$ cat src/rtl/pipeline_pkg.sv
// Shared types and codes for the pipeline hazard controller: memory FSM states,
// operand-forward select codes, the load result-select code and a RAW match helper.
package pipeline_pkg;

  typedef enum logic [1:0] {
    RUN      = 2'b00,
    MEM_WAIT = 2'b01,
    ERROR    = 2'b10
  } mem_state_e;

  localparam logic [1:0] FWD_RF  = 2'b00;
  localparam logic [1:0] FWD_MEM = 2'b10;
  localparam logic [1:0] FWD_WB  = 2'b01;

  localparam logic [1:0] RESULT_SRC_LOAD = 2'b01;

  // x0 is hardwired to zero, so a write to it never creates a dependency.
  function automatic logic rd_hit(input logic [4:0] rd, input logic we,
                                  input logic [4:0] rs, input logic used);
    return used && we && (rd != 5'd0) && (rd == rs);
  endfunction

endpackage

$ cat src/rtl/mem_wait_fsm.sv
// Data-memory handshake FSM: tracks an outstanding request, counts wait cycles
// and latches into ERROR when MEM_TIMEOUT wait cycles pass without dmem_ack.
module mem_wait_fsm
  import pipeline_pkg::*;
#(
  parameter int MEM_TIMEOUT = 255
) (
  input  logic clk,
  input  logic rst_n,
  input  logic mem_access,
  input  logic dmem_ack,
  output logic mem_req,
  output logic mem_stall,
  output logic ack_wait,
  output logic mem_err
);

  localparam int WAIT_W = $clog2(MEM_TIMEOUT + 1);

  mem_state_e        state_q, state_d;
  logic [WAIT_W-1:0] wait_cnt_q, wait_cnt_d;

  always_ff @(posedge clk or negedge rst_n) begin
    if (!rst_n) begin
      state_q    <= RUN;
      wait_cnt_q <= '0;
    end else begin
      state_q    <= state_d;
      wait_cnt_q <= wait_cnt_d;
    end
  end

  always_comb begin
    state_d    = state_q;
    wait_cnt_d = wait_cnt_q;
    mem_req    = 1'b0;
    mem_stall  = 1'b0;
    ack_wait   = 1'b0;
    mem_err    = 1'b0;
    case (state_q)
      RUN: begin
        mem_req = mem_access;
        if (mem_access && !dmem_ack) begin
          state_d    = MEM_WAIT;
          wait_cnt_d = '0;
          mem_stall  = 1'b1;
        end
      end
      MEM_WAIT: begin
        mem_req = 1'b1;
        if (dmem_ack) begin
          state_d  = RUN;
          ack_wait = 1'b1;
        end else begin
          mem_stall  = 1'b1;
          wait_cnt_d = wait_cnt_q + WAIT_W'(1);
          if (int'(wait_cnt_q) + 1 >= MEM_TIMEOUT) begin
            state_d = ERROR;
          end
        end
      end
      ERROR: begin
        mem_err = 1'b1;
      end
      default: begin
        state_d = RUN;
      end
    endcase
  end

endmodule

$ cat src/rtl/pipeline_ctrl.sv
// Five-stage pipeline hazard controller: memory stalls, branch flushes, RAW stalls
// and operand forwarding. Define PIPELINE_CTRL_FORWARDING_EN to forward instead of stall.
module pipeline_ctrl
  import pipeline_pkg::*;
#(
  parameter int MEM_TIMEOUT = 255,
  parameter int CNT_W       = 32
) (
  input  logic             clk,
  input  logic             rst_n,
  input  logic             imem_ready,
  input  logic [4:0]       id_rs1,
  input  logic [4:0]       id_rs2,
  input  logic             id_use_rs1,
  input  logic             id_use_rs2,
  input  logic [4:0]       ex_rs1,
  input  logic [4:0]       ex_rs2,
  input  logic [4:0]       ex_rd,
  input  logic             ex_reg_write,
  input  logic [1:0]       ex_result_src,
  input  logic             ex_pc_src,
  input  logic [4:0]       mem_rd,
  input  logic             mem_reg_write,
  input  logic             mem_access,
  input  logic [4:0]       wb_rd,
  input  logic             wb_reg_write,
  input  logic             dmem_ack,
  output logic             dmem_req,
  output logic             stall_f,
  output logic             stall_d,
  output logic             stall_e,
  output logic             stall_m,
  output logic             flush_d,
  output logic             flush_e,
  output logic             flush_w,
  output logic [1:0]       fwd_a_e,
  output logic [1:0]       fwd_b_e,
  output logic             bus_error,
  output logic [CNT_W-1:0] stall_cnt
);

  logic mem_req, mem_stall, ack_wait, mem_err;

  mem_wait_fsm #(
    .MEM_TIMEOUT(MEM_TIMEOUT)
  ) u_mem_wait_fsm (
    .clk       (clk),
    .rst_n     (rst_n),
    .mem_access(mem_access),
    .dmem_ack  (dmem_ack),
    .mem_req   (mem_req),
    .mem_stall (mem_stall),
    .ack_wait  (ack_wait),
    .mem_err   (mem_err)
  );

  logic       load_use, raw_hazard, hazard;
  logic [1:0] fwd_a, fwd_b;

`ifdef PIPELINE_CTRL_FORWARDING_EN
  // Mem stage holds the younger result, so it wins over writeback.
  function automatic logic [1:0] fwd_sel(input logic [4:0] rs,
                                         input logic [4:0] m_rd, input logic m_we,
                                         input logic [4:0] w_rd, input logic w_we);
    if (rd_hit(m_rd, m_we, rs, 1'b1)) return FWD_MEM;
    if (rd_hit(w_rd, w_we, rs, 1'b1)) return FWD_WB;
    return FWD_RF;
  endfunction
`else
  logic unused_ex_rs;
  assign unused_ex_rs = ^{ex_rs1, ex_rs2};
`endif

  always_comb begin
    load_use = (ex_result_src == RESULT_SRC_LOAD) &&
               (rd_hit(ex_rd, ex_reg_write, id_rs1, id_use_rs1) ||
                rd_hit(ex_rd, ex_reg_write, id_rs2, id_use_rs2));
`ifdef PIPELINE_CTRL_FORWARDING_EN
    raw_hazard = 1'b0;
    fwd_a      = fwd_sel(ex_rs1, mem_rd, mem_reg_write, wb_rd, wb_reg_write);
    fwd_b      = fwd_sel(ex_rs2, mem_rd, mem_reg_write, wb_rd, wb_reg_write);
`else
    raw_hazard = rd_hit(ex_rd,  ex_reg_write,  id_rs1, id_use_rs1) ||
                 rd_hit(ex_rd,  ex_reg_write,  id_rs2, id_use_rs2) ||
                 rd_hit(mem_rd, mem_reg_write, id_rs1, id_use_rs1) ||
                 rd_hit(mem_rd, mem_reg_write, id_rs2, id_use_rs2) ||
                 rd_hit(wb_rd,  wb_reg_write,  id_rs1, id_use_rs1) ||
                 rd_hit(wb_rd,  wb_reg_write,  id_rs2, id_use_rs2);
    fwd_a      = FWD_RF;
    fwd_b      = FWD_RF;
`endif
    hazard = load_use || raw_hazard;
  end

  // Branch redirect waits out the ack cycle of a stalled access; execute still holds it.
  always_comb begin
    dmem_req = 1'b0;
    stall_f  = 1'b0;
    stall_d  = 1'b0;
    stall_e  = 1'b0;
    stall_m  = 1'b0;
    flush_d  = 1'b0;
    flush_e  = 1'b0;
    flush_w  = 1'b0;
    fwd_a_e  = FWD_RF;
    fwd_b_e  = FWD_RF;
    if (rst_n) begin
      dmem_req = mem_req;
      fwd_a_e  = fwd_a;
      fwd_b_e  = fwd_b;
      if (mem_err) begin
        stall_f = 1'b1;
        stall_d = 1'b1;
        stall_e = 1'b1;
        stall_m = 1'b1;
      end else if (mem_stall) begin
        stall_f = 1'b1;
        stall_d = 1'b1;
        stall_e = 1'b1;
        stall_m = 1'b1;
        flush_w = 1'b1;
      end else if (ex_pc_src && !ack_wait) begin
        flush_d = 1'b1;
        flush_e = 1'b1;
      end else if (hazard) begin
        stall_f = 1'b1;
        stall_d = 1'b1;
        flush_e = 1'b1;
      end else if (!imem_ready) begin
        stall_f = 1'b1;
        flush_d = 1'b1;
      end
    end
  end

  assign bus_error = mem_err;

  logic [CNT_W-1:0] stall_cnt_q, stall_cnt_d;

  always_comb begin
    stall_cnt_d = stall_cnt_q + CNT_W'(stall_f);
  end

  always_ff @(posedge clk or negedge rst_n) begin
    if (!rst_n) begin
      stall_cnt_q <= '0;
    end else begin
      stall_cnt_q <= stall_cnt_d;
    end
  end

  assign stall_cnt = stall_cnt_q;

endmodule

$ cat config.mk
export PLATFORM = asap7
export DESIGN_NAME = pipeline_ctrl
export DESIGN_NICKNAME = d
export VERILOG_FILES = /design/src/rtl/pipeline_pkg.sv /design/src/rtl/mem_wait_fsm.sv /design/src/rtl/pipeline_ctrl.sv
export SDC_FILE = /design/constraint.sdc
export NUM_CORES = 1
export LEC_CHECK = 0
export ABC_AREA = 1
export BUFFER_PORTS_ARGS = -buffer_cell BUFx2_ASAP7_75t_R
export CAP_MARGIN = 10
export CORE_MARGIN = 3
export CORE_UTILIZATION = 55
export CORNER = TC
export DETAILED_ROUTE_END_ITERATION = 16
export GPL_TIMING_DRIVEN = 0
export HOLD_SLACK_MARGIN = 10.0
export PLACE_DENSITY_LB_ADDON = 0.15
export SLEW_MARGIN = 40
export SYNTH_ARGS = -nofsm -noshare
export SYNTH_HDL_FRONTEND = slang
export SYNTH_SLANG_ARGS = --single-unit
$ cat constraint.sdc
# times in ps, capacitances in fF
create_clock -name clk -period 390 [get_ports clk]
set_input_delay 58.5 -clock clk [delete_from_list [all_inputs] [get_ports clk]]
set_output_delay 58.5 -clock clk [all_outputs]
set_load 2 [all_outputs]
==> impl_results.md, run 1 <==
- Final HPWL from detailed placement: 922 um
- RSZ-0062 raised after global routing: no
- HP Class: input port to asynchronous set/reset pin
- Critical Path End: stall_cnt[17]
- Seq cells post-synth: 42
- Synth area leaders: DFFASRHQNx1 33%, XOR2x2 16%, NOR2x1 7.7%
- Post-synth top area share: 0.332
- Yosys warnings: 1
- Switch share: 0.415
- Status: finished clean
- Height of the die: 15.3 um
- Clk_skew: ~8.3 ps
- Fill count: 457
- Row Count: 33
- Antenna viol nets, final: 0
- Share of total power in the clock network: 0.189
- M4 wire length: about 170 um
- Max IR drop VDD: 2500 uV
- Area of the multi-input gates: ~29 sq um
- Crit Path Category: flop to flop
- PD cells: around 7000 mW/mm^2
- DR DRC count: 0
- Total iterations of the first detailed-routing run: 2
- Internal power: 0.241 mW
- Diode count: 0
- Io pins: between 90 and 100
- Critical path endpoint category: flop
- Total wire length: ~1000 um
- Cell leakage power: around 43 nW
- H-tree Lvls: 2
- TritonCTS clock tree: built
- Worst-path cell chain: INVx1 -> NOR2x1 -> NOR2x2 -> NOR2x2 -> NOR2x2 -> NOR2x2 -> AOI21x1 -> AOI21x1 -> BUFx6f -> NAND3x2 -> NOR2x1 -> XOR2x2
- Rel. slew slack: 0.788
- DR vias/cell: ~6
- Asr flop ratio synth: 1.00
- Worst-Margin Slew: 67.8 ps
- Final hold vios: 0
- Number of global-route vias before repair: about 3.2k
- NetSw: ~0.17 mW
- Port Buffers: between 70 and 80
- Final setup fails: 0
- Cell area after placement: just under 60 sq um
- Starting density of the core: 0.580
- Slowest stage delay, CP: roughly 82 ps
- Comb pwr share: 0.494
- First-pass GRT wire length: between 1500 and 2000 um
- DIE AREA: 235 sq um
- Setup WS pre-CTS: -2.83 ps
- Synth Flop Type: DFFASRHQNx1
- DRT iter0 DRCs: 60
- Latest clock arrival within the worst-skew pair: roughly 57 ps
- GPL Wtd Cong: between 0.5 and 0.6
- Total power draw: 0.412 mW
- Total CTS buffers: 5
- Flop2flop setup slack: around 13 ps
- CP required: around 430 ps
- CTS clk-pin slew, worst paths: ~44 ps
- Reg2reg start: u_mem_wait_fsm.state_q[1]
- Final net count: 527
- Area delta synth->final: 22.8%
- Synth Cell Area: approximately 48 sq um
- Clock buffer depth: 2
- Via count: 3278
- Post-route cell area: 58.9 sq um
- Worst setup SP type: flop
- Post-synthesis sequential area ratio: 0.332
- Core Area: ~83 sq um
- Overflow after GRT: 0
- Clock root buffer: BUFx2
- Max-Cap Viols: 0
- Worst Reg-to-Reg Cells: 12
- Fmax: 2650 MHz
- Slew Limit Fails: 0
- CP startpoint: u_mem_wait_fsm.state_q[1]
- Most common cell type on the critical path: NOR2x2
- DR WL/cell: 1.89 um
- Die Wd: roughly 15 um
- Syn_area_per_cell: between 0.1 and 0.15 sq um
- FF+latch area: 15.9 sq um
- Final min period: 377 ps
- Layout cell share with drive strength beyond 1: 0.385
- Total track usage: 0.0539
- Critical-path top delay cell: DFFASRHQNx1
- WL M2: 323 um
- Synth area leader: DFFASRHQNx1
- Hold slack final: 12.4 ps
- Detail Route M3 WL: 489 um
- Cell variety after synth: 37
- Cells after Synth: 348
- Clk sinks: 42
- CP max FO: 6
- Sequential power share: 0.317
- Pin count of the biggest net entering global routing: 19
- Worst r2r dst: stall_cnt[17]
- Final setup margin: about 13 ps
- Tcrit/Tclk final: 0.966
- Worst EP arrival: around 410 ps
==> area by class of cell <==
cell class,count,area share
multi-input combinational,233,0.484
inverter,63,0.0470
clock buffer,7,0.0131
timing repair buffer,80,0.105
buffer,8,0.0131
tie,46,0.0341
sequential,42,0.270
tap,66,0.0326
clock inverter,1,0.00124
==> worst min path at each step <==
stage,start,slack (ps),depth (start not counted),end
2_1_floorplan,rst_n,37,0,stall_cnt[0]
3_3_place_gp,stall_cnt[19],66,1,stall_cnt[19]
3_5_place_dp,stall_cnt[19],66,1,stall_cnt[19]
4_1_cts,rst_n,14,2,stall_cnt[2]
5_1_grt,rst_n,12,2,stall_cnt[2]
6_report,rst_n,12,2,stall_cnt[2]
==> through the flow <==
| stage | instances | TNS (ps) | util |
|---|---|---|---|
| floorplan | 392 | 0 | - |
| global placement | 534 | -358 | 0.693 |
| detailed placement | 536 | -2.83 | 0.699 |
| CTS | 545 | 0 | 0.710 |
| global route | 546 | 0 | 0.712 |
| finish | 546 | 0 | 0.712 |
==> placed cells by master, fill, tap and decap left out, types with 6 or more instances in the layout <==
cell,count
AOI21x1,8
NOR2x1,41
AND2x2,14
XOR2x2,49
NAND2x1,16
TIEHIx1,42
AO21x1,7
NOR2x2,9
XOR2x1,7
BUFx2,89
AND5x1,8
NOR3x1,6
DFFASRHQNx1,42
INVx1,62
AND3x1,15
==> what timing repair did <==
item	4_1_cts	5_1_grt
gates resized for setup	0	1
setup endpoints to repair	0	1
hold buffers	1	0
setup buffers	0	1
endpoints found under the hold margin	14	0
==> power by group through the flow <==
stage,clock [mW],combinational [mW],sequential (mW)
floorplan,0,0.155,0.132
global placement,0,0.200,0.134
detailed placement,0,0.204,0.134
CTS,0.0794,0.204,0.130
global route,0.0829,0.215,0.132
finish,0.0778,0.204,0.130
==> synthesized netlist by cell type (all sizes together) (2+ instances only) <==
cell type / count
AND2: 15
AO21: 7
NOR3: 7
DFFASRHQN: 42
AO22: 3
AND3: 15
NOR2: 50
NAND3: 9
AND4: 6
NAND2: 18
AOI21: 8
OAI21: 5
INV: 63
AND5: 8
OR4: 6
OR5: 2
OA21: 4
OR2: 2
BUF: 8
OR3: 5
XOR2: 56
AO32: 4
==> worst max-delay path: cells and delay by family, from the launching register on <==
kind | cells | cell delay [ps]
XOR/XNOR | 1 | 38
buffers and inverters | 2 | 45
flip-flops | 1 | 82
AO/OA/AOI/OAI | 2 | 50
AND/OR/NAND/NOR | 7 | 140
==> sequential cells by signal, indices dropped and copies added, names as in the netlist <==
name / cells
u_mem_wait_fsm.wait_cnt_q: 8
stall_cnt: 32
u_mem_wait_fsm.state_q: 2
==> layer usage <==
| metal | vias to the layer above | global-route usage | part of all wire |
|---|---|---|---|
| M1 | 1309 | - | - |
| M2 | 1738 | 0.0971 | 0.31 |
| M3 | 191 | 0.111 | 0.47 |
| M4 | 40 | 0.0400 | 0.17 |
| M5 | 0 | 0.0153 | 0.046 |
| M6 | 0 | 0 | 0 |
| M7 | - | 0 | 0 |
==> logic make-up (layout without fill, tap and decap cells) <==
kind of cell | Yosys count | after routing | share of synthesized area
buffers and inverters | 71 | 159 | 0.0738
xor gates and xnor gates | 57 | 57 | 0.193
AOI/OAI and AO/OA | 33 | 33 | 0.0775
and+or+nand+nor | 143 | 143 | 0.322
other | 2 | 46 | 0.00182
DFF | 42 | 42 | 0.332
(Power assumes the default switching activity.)
==> run 2, diff against run 1 <==
--- a/config.mk
+++ b/config.mk
@@ -5,11 +5,10 @@
 export SDC_FILE = /design/constraint.sdc
 export NUM_CORES = 1
 export LEC_CHECK = 0
-export ABC_AREA = 1
 export BUFFER_PORTS_ARGS = -buffer_cell BUFx2_ASAP7_75t_R
 export CAP_MARGIN = 10
 export CORE_MARGIN = 3
-export CORE_UTILIZATION = 55
+export CORE_UTILIZATION = 54
 export CORNER = TC
 export DETAILED_ROUTE_END_ITERATION = 16
 export GPL_TIMING_DRIVEN = 0
==> run 2 against run 1 <==
Combinational power fell by 21%. Flip-flop and latch count did not move. Cell count fell by 10%. Sequential power rose by 21%. Clock power fell by 21%. Hold slack improved by 4.2 ps. Critical path type is now flop to output port. Clock-buffer cell count fell by 2. Register-to-register slack improved by 17 ps.
==> impl_results.md, run 2 <==
- Row Count: 31
- Most frequent cells in the layout: 92 x BUFx2, 43 x INVx1, 42 x DFFASRHQNx1, 42 x TIEHIx1, 35 x XNOR2x2
- Area delta synth->final: 26.2%
- Synth area leader: DFFASRHQNx1
- Tcrit/Tclk final: 0.954
- CP required: approximately 330 ps
- DR DRC count: 0
- Post-synth top area share: 0.381
- Overflow after GRT: 0
- Synth area leaders: DFFASRHQNx1 38%, XNOR2x2 13%, XNOR2x1 5.9%
- Via count: approximately 3.1k
- Io pins: just over 90
- Total iterations of the first detailed-routing run: 3
- Clock root buffer: BUFx2
- NetSw: approximately 0.15 mW
- DIE AREA: around 220 sq um
- Rel. slew slack: 0.755
- Pin count of the biggest net entering global routing: 22
- Final min period: ~370 ps
- Clk_skew: around 6.3 ps
- Cell leakage power: 35.8 nW
- DR vias/cell: roughly 6.3
- Antenna viol nets, final: 0
- Core Area: approximately 73 sq um
- Starting density of the core: 0.570
- Slew Limit Fails: 0
- Most common cell after layout, fill and taps aside: BUFx2
- Final setup fails: 0
- Post-synth top cells: 45 x INVx1, 42 x DFFASRHQNx1, 35 x XNOR2x2
- Max reg flops: 32
- Fmax: roughly 2700 MHz
- GPL Wtd Cong: about 0.54
- Layout cell share with drive strength beyond 1: 0.424
- Final core occ: 0.720
- Final net count: 474
- Setup WS pre-CTS: approximately 9.5 ps
- Post-synthesis sequential area ratio: 0.381
- First-pass GRT wire length: about 1500 um
- Seq cells post-synth: 42
- HP Class: input port to asynchronous set/reset pin
- Synth Cell Area: approximately 42 sq um
- Worst setup SP type: flop
- Sequential power share: 0.413
- Port Buffers: 76
- CP max FO: 5
- DRT iter0 DRCs: 80
- Share of total power in the clock network: 0.162
- Max-Cap Viols: 0
- Flop2flop setup slack: about 30 ps
- Diode count: 0
- RSZ-0062 raised after global routing: no
- Status: finished clean
- Crit Path Category: flop to output port
- Latest clock arrival within the worst-skew pair: approximately 57 ps
- Most numerous cell in the Yosys netlist: INVx1
- Critical path endpoint category: output port
- Syn_area_per_cell: 0.144 sq um
- Total wire length: just under 1000 um
- Final hold vios: 0
- Number of global-route vias before repair: approximately 3k
- Cell variety after synth: 29
- Final HPWL from detailed placement: 821 um
- Comb pwr share: 0.425
- CTS clk-pin slew, worst paths: 43 ps
- H-tree Lvls: 2
- Fill count: between 400 and 500
- Clk sinks: 42
- Total track usage: 0.0539
- Max IR drop VDD: around 2100 uV
- Switch share: 0.398
- TritonCTS clock tree: built
- Die Wd: 14.8 um
- Worst EP arrival: between 300 and 400 ps
- Yosys warnings: 1
- Clock buffer depth: 2
- Cells after Synth: 290
- Final setup margin: 17.9 ps
- Worst-Margin Slew: about 79 ps
- Hold slack final: approximately 17 ps
- Synth Flop Type: DFFASRHQNx1
- Asr flop ratio synth: 1.00
- Setup TNS: 0 ps
- PD cells: approximately 7200 mW/mm^2
- DR WL/cell: just under 2 um
- Internal power: between 0.2 and 0.25 mW
- Height of the die: around 15 um
- Total CTS buffers: 5
==> run 2: changes by cell type in the layout (fill, tap and decap cells not counted), sizes merged, moves of 16 or more <==
cell and delta:
INV -16, OR3 +17, OR4 +16, NOR2 -47, XNOR2 +48, XOR2 -51
==> run 2: per-stage QoR <==
| step | instances | total power [mW] | cell area, sq um |
|---|---|---|---|
| floorplan | 334 | 0.271 | 43.7 |
| global placement | 472 | 0.319 | 51.0 |
| detailed placement | 474 | 0.323 | 51.5 |
| CTS | 485 | 0.383 | 52.4 |
| global route | 489 | 0.397 | 52.7 |
| finish | 489 | 0.381 | 52.7 |
==> run 2: cell type report <==
class | count | area, sq um | share of cell area
flip-flops and latches | 42 | 15.9 | 0.302
inverters | 45 | 2.00 | 0.0379
plain buffers | 12 | 0.991 | 0.0188
multi-input cells | 188 | 22.7 | 0.431
clock buffers | 5 | 0.365 | 0.00691
clock inverters | 3 | 0.248 | 0.00470
tie cells | 46 | 2.01 | 0.0382
repair buffers | 86 | 6.63 | 0.126
well taps | 62 | 1.81 | 0.0343
==> run 2: routing by layer <==
| metal | vias up | track usage | wire length, um |
|---|---|---|---|
| M1 | 1202 | - | - |
| M2 | 1669 | 0.0969 | 296 |
| M3 | 187 | 0.100 | 438 |
| M4 | 39 | 0.0484 | 178 |
| M5 | 0 | 0.0206 | 59 |
| M6 | 0 | 0 | 0 |
| M7 | - | 0 | 0 |
==> run 2: power by group through the flow <==
stage          clock (mW)  combinational (mW)  sequential, mW
2_1_floorplan           0               0.113           0.158
3_3_place_gp            0               0.159           0.161
3_5_place_dp            0               0.161           0.161
4_1_cts            0.0628               0.163           0.158
5_1_grt            0.0666               0.171           0.160
6_report           0.0616               0.162           0.157
==> run 2: cells by family after synthesis <==
logic type | Yosys count | synth area share
and+or+nand+nor | 88 | 0.203
buffers and inverters | 58 | 0.0726
xor gates and xnor gates | 54 | 0.212
AOI/OAI and AO/OA | 46 | 0.128
DFF | 42 | 0.381
other | 2 | 0.00209
==> run 2: worst max-delay path, cell delays in order, from the launching register on <==
cell         delay [ps]
DFFASRHQNx1          83
AO211x2              31
OA211x2              34
OA211x2              42
AO21x2               34
INVx1                11
BUFx2                22
==> run 2: timing repair <==
| action | in CTS | in global routing |
|---|---|---|
| pin swaps | 1 | 1 |
| endpoints found under the hold margin | 14 | 0 |
| hold buffers | 1 | 0 |
| resized for setup | 3 | 0 |
| gates cloned | 0 | 0 |
| setup buffers | 3 | 4 |
| setup endpoints to repair | 1 | 1 |
==> run 2: path summary, 6_finish.rpt <==
| check | start | endpoint | depth (start not counted) |
|---|---|---|---|
| setup / recovery | u_mem_wait_fsm.state_q[0] | stall_f | 6 |
| hold / removal | rst_n | stall_cnt[17] | 2 |
| setup reg to reg | stall_cnt[7] | stall_cnt[21] | 6 |
| hold reg to reg | stall_cnt[25] | stall_cnt[25] | 2 |
| max in group asynchronous | rst_n | stall_cnt[10] | 3 |
| min in group clk | mem_access | u_mem_wait_fsm.state_q[0] | 3 |
